**src/rtl/vehicle_detector_pkg.sv**
```systemverilog
// Shared traffic encodings: road signal colours, debounce FSM states and
// small helpers. Also used by sig_control.
package vehicle_detector_pkg;

  typedef enum logic [1:0] {
    RED    = 2'd0,
    YELLOW = 2'd1,
    GREEN  = 2'd2
  } sig_e;

  typedef enum logic [1:0] {
    DB_IDLE    = 2'd0,
    DB_ARM     = 2'd1,
    DB_PRESENT = 2'd2,
    DB_REL     = 2'd3
  } db_state_e;

  // Raw 2-bit signal code to colour; the unused code 3 reads as RED.
  function automatic sig_e decode_sig(input logic [1:0] raw);
    case (raw)
      2'd1:    return YELLOW;
      2'd2:    return GREEN;
      default: return RED;
    endcase
  endfunction

  // Bits needed to hold 0..n-1, never less than one.
  function automatic int unsigned cnt_width(input int unsigned n);
    return (n > 1) ? $clog2(n) : 1;
  endfunction

endpackage

```
**src/rtl/vd_debounce.sv**
```systemverilog
// Loop-sensor front end: 2-flop synchronizer followed by a debounce FSM.
// Emits a one-cycle registered arrival pulse when a vehicle is accepted
// and a present level while the debounced sensor is held high.
module vd_debounce
  import vehicle_detector_pkg::*;
#(
  parameter int unsigned DEBOUNCE_CYCLES = 4
) (
  input  logic clock,
  input  logic clear,
  input  logic loop_in,
  input  logic hold_idle,
  output logic arrival,
  output logic present
);

  localparam int unsigned DBW = cnt_width(DEBOUNCE_CYCLES);
  localparam logic [DBW-1:0] LAST = DBW'(DEBOUNCE_CYCLES - 1);

  logic           sync1_q, sync1_d;
  logic           sync2_q, sync2_d;
  db_state_e      state_q, state_d;
  logic [DBW-1:0] cnt_q, cnt_d;
  logic           arrival_q, arrival_d;

  // Register stage: synchronizer, FSM state, debounce counter, arrival pulse.
  always_ff @(posedge clock) begin
    // NOTE: non-blocking assignments so every flop samples pre-edge values.
    if (clear) begin
      sync1_q   <= 1'b0;
      sync2_q   <= 1'b0;
      state_q   <= DB_IDLE;
      cnt_q     <= '0;
      arrival_q <= 1'b0;
    end else begin
      sync1_q   <= sync1_d;
      sync2_q   <= sync2_d;
      state_q   <= state_d;
      cnt_q     <= cnt_d;
      arrival_q <= arrival_d;
    end
  end

  // Next-state logic: only the synchronized sample drives the FSM.
  always_comb begin
    // NOTE: defaults first so no path leaves a variable unassigned (no latch).
    sync1_d   = loop_in;
    sync2_d   = sync1_q;
    state_d   = state_q;
    cnt_d     = cnt_q;
    arrival_d = 1'b0;
    if (hold_idle) begin
      state_d = DB_IDLE;
      cnt_d   = '0;
    end else begin
      case (state_q)
        DB_IDLE: begin
          if (sync2_q) begin
            state_d = DB_ARM;
            cnt_d   = DBW'(1);
          end
        end
        DB_ARM: begin
          if (!sync2_q) begin
            state_d = DB_IDLE;
            cnt_d   = '0;
          end else if (cnt_q == LAST) begin
            state_d   = DB_PRESENT;
            cnt_d     = '0;
            arrival_d = 1'b1;
          end else begin
            cnt_d = cnt_q + DBW'(1);
          end
        end
        DB_PRESENT: begin
          if (!sync2_q) begin
            state_d = DB_REL;
            cnt_d   = DBW'(1);
          end
        end
        DB_REL: begin
          if (sync2_q) begin
            state_d = DB_PRESENT;
            cnt_d   = '0;
          end else if (cnt_q == LAST) begin
            state_d = DB_IDLE;
            cnt_d   = '0;
          end else begin
            cnt_d = cnt_q + DBW'(1);
          end
        end
        default: begin
          state_d = DB_IDLE;
          cnt_d   = '0;
        end
      endcase
    end
  end

  assign arrival = arrival_q;
  assign present = (state_q == DB_PRESENT);

endmodule

```
**src/rtl/vehicle_detector.sv**
```systemverilog
// Country-road vehicle detector: counts debounced arrivals, drains one car
// per DRAIN_CYCLES of country GREEN, and drives the X request to sig_control.
// Optional stuck-loop detection is built when VD_STUCK_DET_EN is defined.
module vehicle_detector
  import vehicle_detector_pkg::*;
#(
  parameter int unsigned DEBOUNCE_CYCLES = 4,
  parameter int unsigned DRAIN_CYCLES    = 8,
  parameter int unsigned CNT_W           = 4,
  parameter int unsigned STUCK_CYCLES    = 64
) (
  input  logic             clock,
  input  logic             clear,
  input  logic             loop_in,
  input  logic [1:0]       cntry,
  output logic             X,
  output logic [CNT_W-1:0] car_count,
  output logic             overflow,
  output logic             stuck
);

  localparam int unsigned DW = cnt_width(DRAIN_CYCLES);
  localparam logic [DW-1:0]    DRAIN_LAST = DW'(DRAIN_CYCLES - 1);
  localparam logic [CNT_W-1:0] CNT_MAX    = '1;

  logic             arrival, present, hold_idle;
  logic             departure, draining;
  sig_e             cntry_sig;
  logic [DW-1:0]    timer_q, timer_d;
  logic [CNT_W-1:0] count_q, count_d;
  logic             overflow_q, overflow_d;
  logic             x_q, x_d;

  vd_debounce #(
    .DEBOUNCE_CYCLES(DEBOUNCE_CYCLES)
  ) u_debounce (
    .clock    (clock),
    .clear    (clear),
    .loop_in  (loop_in),
    .hold_idle(hold_idle),
    .arrival  (arrival),
    .present  (present)
  );

  // Register stage: drain timer, queue count, overflow flag, X request.
  always_ff @(posedge clock) begin
    if (clear) begin
      timer_q    <= '0;
      count_q    <= '0;
      overflow_q <= 1'b0;
      x_q        <= 1'b0;
    end else begin
      timer_q    <= timer_d;
      count_q    <= count_d;
      overflow_q <= overflow_d;
      x_q        <= x_d;
    end
  end

  // Drain timing and queue bookkeeping; a departure only occurs with cars queued.
  always_comb begin
    cntry_sig  = decode_sig(cntry);
    draining   = (cntry_sig == GREEN) && (count_q != '0);
    departure  = 1'b0;
    timer_d    = '0;
    count_d    = count_q;
    overflow_d = overflow_q;
    x_d        = (count_q != '0);
    if (draining) begin
      if (timer_q == DRAIN_LAST) begin
        departure = 1'b1;
      end else begin
        timer_d = timer_q + DW'(1);
      end
    end
    if (arrival && !departure) begin
      if (count_q == CNT_MAX) overflow_d = 1'b1;
      else                    count_d    = count_q + CNT_W'(1);
    end else if (departure && !arrival) begin
      count_d = count_q - CNT_W'(1);
    end
  end

`ifdef VD_STUCK_DET_EN
  localparam int unsigned SW = $clog2(STUCK_CYCLES + 1);
  localparam logic [SW-1:0] STUCK_LAST = SW'(STUCK_CYCLES - 1);

  logic [SW-1:0] stuck_cnt_q, stuck_cnt_d;
  logic          stuck_q, stuck_d;

  // Stuck-loop register stage.
  always_ff @(posedge clock) begin
    if (clear) begin
      stuck_cnt_q <= '0;
      stuck_q     <= 1'b0;
    end else begin
      stuck_cnt_q <= stuck_cnt_d;
      stuck_q     <= stuck_d;
    end
  end

  // Count consecutive PRESENT cycles; latch the fault when the limit is reached.
  always_comb begin
    stuck_d     = stuck_q;
    stuck_cnt_d = '0;
    if (present && !stuck_q) begin
      stuck_cnt_d = stuck_cnt_q + SW'(1);
      if (stuck_cnt_q == STUCK_LAST) stuck_d = 1'b1;
    end
  end

  assign hold_idle = stuck_q;
  assign stuck     = stuck_q;
`else
  // STUCK_CYCLES only matters when the stuck detector is built.
  logic stuck_cfg_unused;
  logic present_unused;
  assign stuck_cfg_unused = (STUCK_CYCLES == 0);
  assign present_unused   = present;
  assign hold_idle        = 1'b0;
  assign stuck            = 1'b0;
`endif

  assign X         = x_q;
  assign car_count = count_q;
  assign overflow  = overflow_q;

endmodule

```
**config.mk**
```make
export PLATFORM = asap7
export DESIGN_NAME = vehicle_detector
export DESIGN_NICKNAME = d
export VERILOG_FILES = /design/src/rtl/vehicle_detector_pkg.sv /design/src/rtl/vd_debounce.sv /design/src/rtl/vehicle_detector.sv
export SDC_FILE = /design/constraint.sdc
export NUM_CORES = 1
export LEC_CHECK = 0
export BUFFER_PORTS_ARGS = -buffer_cell BUFx4_ASAP7_75t_R
export CAP_MARGIN = 20
export CORE_MARGIN = 1
export CORE_UTILIZATION = 39
export CORNER = WC
export DETAILED_ROUTE_END_ITERATION = 10
export SKIP_LAST_GASP = 1
export SLEW_MARGIN = 10
export SYNTH_ARGS = -nofsm -noshare
export SYNTH_HDL_FRONTEND = slang
export SYNTH_SLANG_ARGS = --single-unit
```
**constraint.sdc**
```tcl
# times in ps, capacitances in fF
create_clock -name clock -period 680 [get_ports clock]
set_clock_uncertainty 5 [all_clocks]
set_input_delay 34 -clock clock [delete_from_list [all_inputs] [get_ports clock]]
set_output_delay 34 -clock clock [all_outputs]
set_load 1 [all_outputs]
```
==> run_results.csv <==
group,metric,value,unit
outcome,outcome,"completed",
final_layout,final_nets,105,
route,drc,0,
die,die_w,7.340,um
synth,synth-xor-area-share,7.339,%
clock_network,post-cts-setup-buffer-count,0,
die,core-area,27.15,um^2
route,first_iter_violations,14,
sta,rsz0062_at_grt,"no",
synth,ys_ff_latch,16,
min_path,worstHoldEndpoint,"overflow",
job,drv_cap,0,
clock_network,cts_tree,"done",
route,wirelength,155,um
clock_network,clk_pin_slew,46,ps
final_layout,antennaDiodeCount,0,
power,power.density,2767,nW/um^2
synth,async_reset_ff_share,0,%
route,drtPass1Iterations,2,
clock_network,worstSkewPairLatency,65,ps
min_path,holdCritStartpoint,"clear",
clock_network,clkSinkCount,16,
place,dp_hpwl,121.9,um
sta,worst_slew_pin_slew,89.42,ps
synth,syn_nets,92,
min_path,hp-class,"in2reg",
synth,netlist_instances,86,
min_path,hold_path_depth,3,
global_routing,grt_pass1_vias,703,
sta,fmax,1951,MHz
critical_path,rr_worst_depth,9,
clock_network,cts_resized,0,
die,die_y,7.340,um
power,power_leakage,0.1821,uW
clock_network,numCtsBuffers,3,
final_layout,layout_commonest_cell,"DFFHQNx1",
global_routing,grt_start_max_net_pins,11,
sta,setup_violations,0,
route,vias,686,
synth,yosysWarnings,1,
global_routing,grt_use_total,4.126,%
sta,finalCritPeriodShare,75.39,%
synth,yosys.area_share.simple,27.79,%
place,portBuffers,10,
sta,relSlewSlack,72.06,%
final_layout,final_util,49.36,%
synth,synthTopCellsByArea,"DFFHQNx1 42%, NOR2x1 6.3%, INVx1 5.5%",
synth,yosys.area.top_type,"DFFHQNx1",
synth,syn_area,11.13,um^2
critical_path,setup.worst_path.end_class,"register",
synth,synth_area_per_cell,0.1294,um^2
critical_path,reg2reg_to,"car_count[2]",
synth,synth-compound-area-share,12.19,%
synth,synth_adder_area_share,1.835,%
synth,synth_top_area_share,41.94,%
critical_path,required,726,ps
die,io_pins,12,
place,place.gp.congestion,0.4598,
synth,synth_ff_type,"DFFHQNx1",
critical_path,path_max_fanout,5,
final_layout,final_cell_mix,"16 x DFFHQNx1, 14 x INVx1, 10 x BUFx4",
global_routing,grt_pass1_wl,274,um
critical_path,critical_path_class,"reg2reg",
die,start_util,40.98,%
critical_path,worstReg2RegStart,"timer_q[0]",
critical_path,worstPathArrival,558,ps
route,avgViaCountPerCell,5.044,
power,irDropWorstVdd,1080,uV
synth,synth_comb_area_leader,"simple AND/OR/NAND/NOR gates",
sta,fin_setup_tns,0,ps
final_layout,area_growth,20.44,%
sta,drv_slew,0,
power,total_power,37.07,uW
clock_network,cts_max_path_buffers,2,
critical_path,rrSetupSlack,167,ps
synth,ys_seq_area_share,41.94,%
sta,whs,15.23,ps
final_layout,drive_gt1_share,30.61,%
critical_path,start_kind,"register",
synth,ys_types,26,
sta,period_needed,512.6,ps
clock_network,cts.htree.levels,1,
route,ant_nets,0,
die,std_cell_rows,19,
die,dieArea,53.88,um^2
clock_network,clock-root-buffer,"BUFx2",
sta,finalHoldViolations,0,
route,routedWlPerCell,1.140,um
global_routing,grt_overflow,0,
-- worst max path at each step --
stage / startpoint / endpoint / slack (ps) / depth (start not counted)
6_report: timer_q[0] / car_count[2] / 167 / 9
3_3_place_gp: timer_q[0] / car_count[2] / 175 / 9
5_1_grt: timer_q[0] / car_count[2] / 149 / 9
2_1_floorplan: timer_q[0] / car_count[2] / 187 / 9
3_5_place_dp: timer_q[0] / car_count[2] / 169 / 9
4_1_cts: timer_q[0] / car_count[2] / 168 / 9
-- routing by layer --
| layer | track usage [%] | wire length (um) | vias up |
|---|---|---|---|
| M5 | 2.058 | 9 | 0 |
| M2 | 8.992 | 67 | 353 |
| M4 | 1.691 | 8 | 12 |
| M3 | 7.593 | 70 | 21 |
| M6 | 0 | 0 | 0 |
| M7 | 0 | 0 | - |
| M1 | - | - | 300 |
-- state kept, by name, indices dropped and copies added, names as in the netlist --
name and count:
car_count 4, timer_q 3, u_debounce.cnt_q 2, u_debounce.state_q 2
X 1, overflow 1, u_debounce.arrival 1, u_debounce.sync1_q 1
u_debounce.sync2_q 1
-- per-stage QoR --
stage / cell area, um^2 / std cells / setup slack (ps)
global route: 13.40 / 136 / 149.4
CTS: 13.40 / 136 / 167.7
finish: 13.40 / 136 / 167.4
floorplan: 11.12 / 86 / 187.4
global placement: 12.92 / 130 / 175.0
detailed placement: 12.92 / 130 / 168.6
-- synth_stat cells (2+ instances only) --
| cell type | count |
|---|---|
| AND2x2 | 2 |
| AND3x1 | 4 |
| AO32x1 | 2 |
| AOI21x1 | 3 |
| BUFx2 | 3 |
| DFFHQNx1 | 16 |
| INVx1 | 14 |
| NAND2x1 | 4 |
| NOR2x1 | 8 |
| OA211x2 | 3 |
| OAI21x1 | 2 |
| OR2x2 | 2 |
| OR3x1 | 4 |
| OR4x1 | 5 |
| XNOR2x2 | 2 |
| XOR2x2 | 2 |
-- logic make-up after synthesis --
| kind of cell | Yosys count |
|---|---|
| other | 1 |
| xor gates and xnor gates | 5 |
| buffers and inverters | 18 |
| adders and majority gates | 1 |
| and+or+nand+nor | 33 |
| DFF | 16 |
| AOI/OAI and AO/OA | 12 |
-- repair_timing --
action | in CTS | in global routing
setup endpoints to repair | 0 | 0
hold buffers | 2 | 0
hold endpoints to repair | 6 | 0
-- layout make-up --
type                            count  area [um^2]
Multi-Input combinational cell     51        5.468
Sequential cell                    16        4.666
Inverter                           14       0.6124
Clock buffer                        4       0.3353
Tap cell                           38        1.108
Fill cell                         133        13.75
Timing Repair Buffer               12        1.166
Tie cell                            1      0.04374
-- report_power, final --
part           internal [uW]  switching [uW]
logic                   1.06           0.868
clock network           5.62            7.10
registers               22.0           0.237
total                   28.7            8.21
-- critical path, cell delays in order (launching register included) --
cell      delay (ps)
DFFHQNx1         112
OR3x1             65
OR4x1             81
NAND2x1           36
FAx1              45
NAND2x1           31
NOR2x1            19
AO32x1            51
XNOR2x1           19
AND2x2            34
No activity file was read; power rests on OpenSTA's default activity.
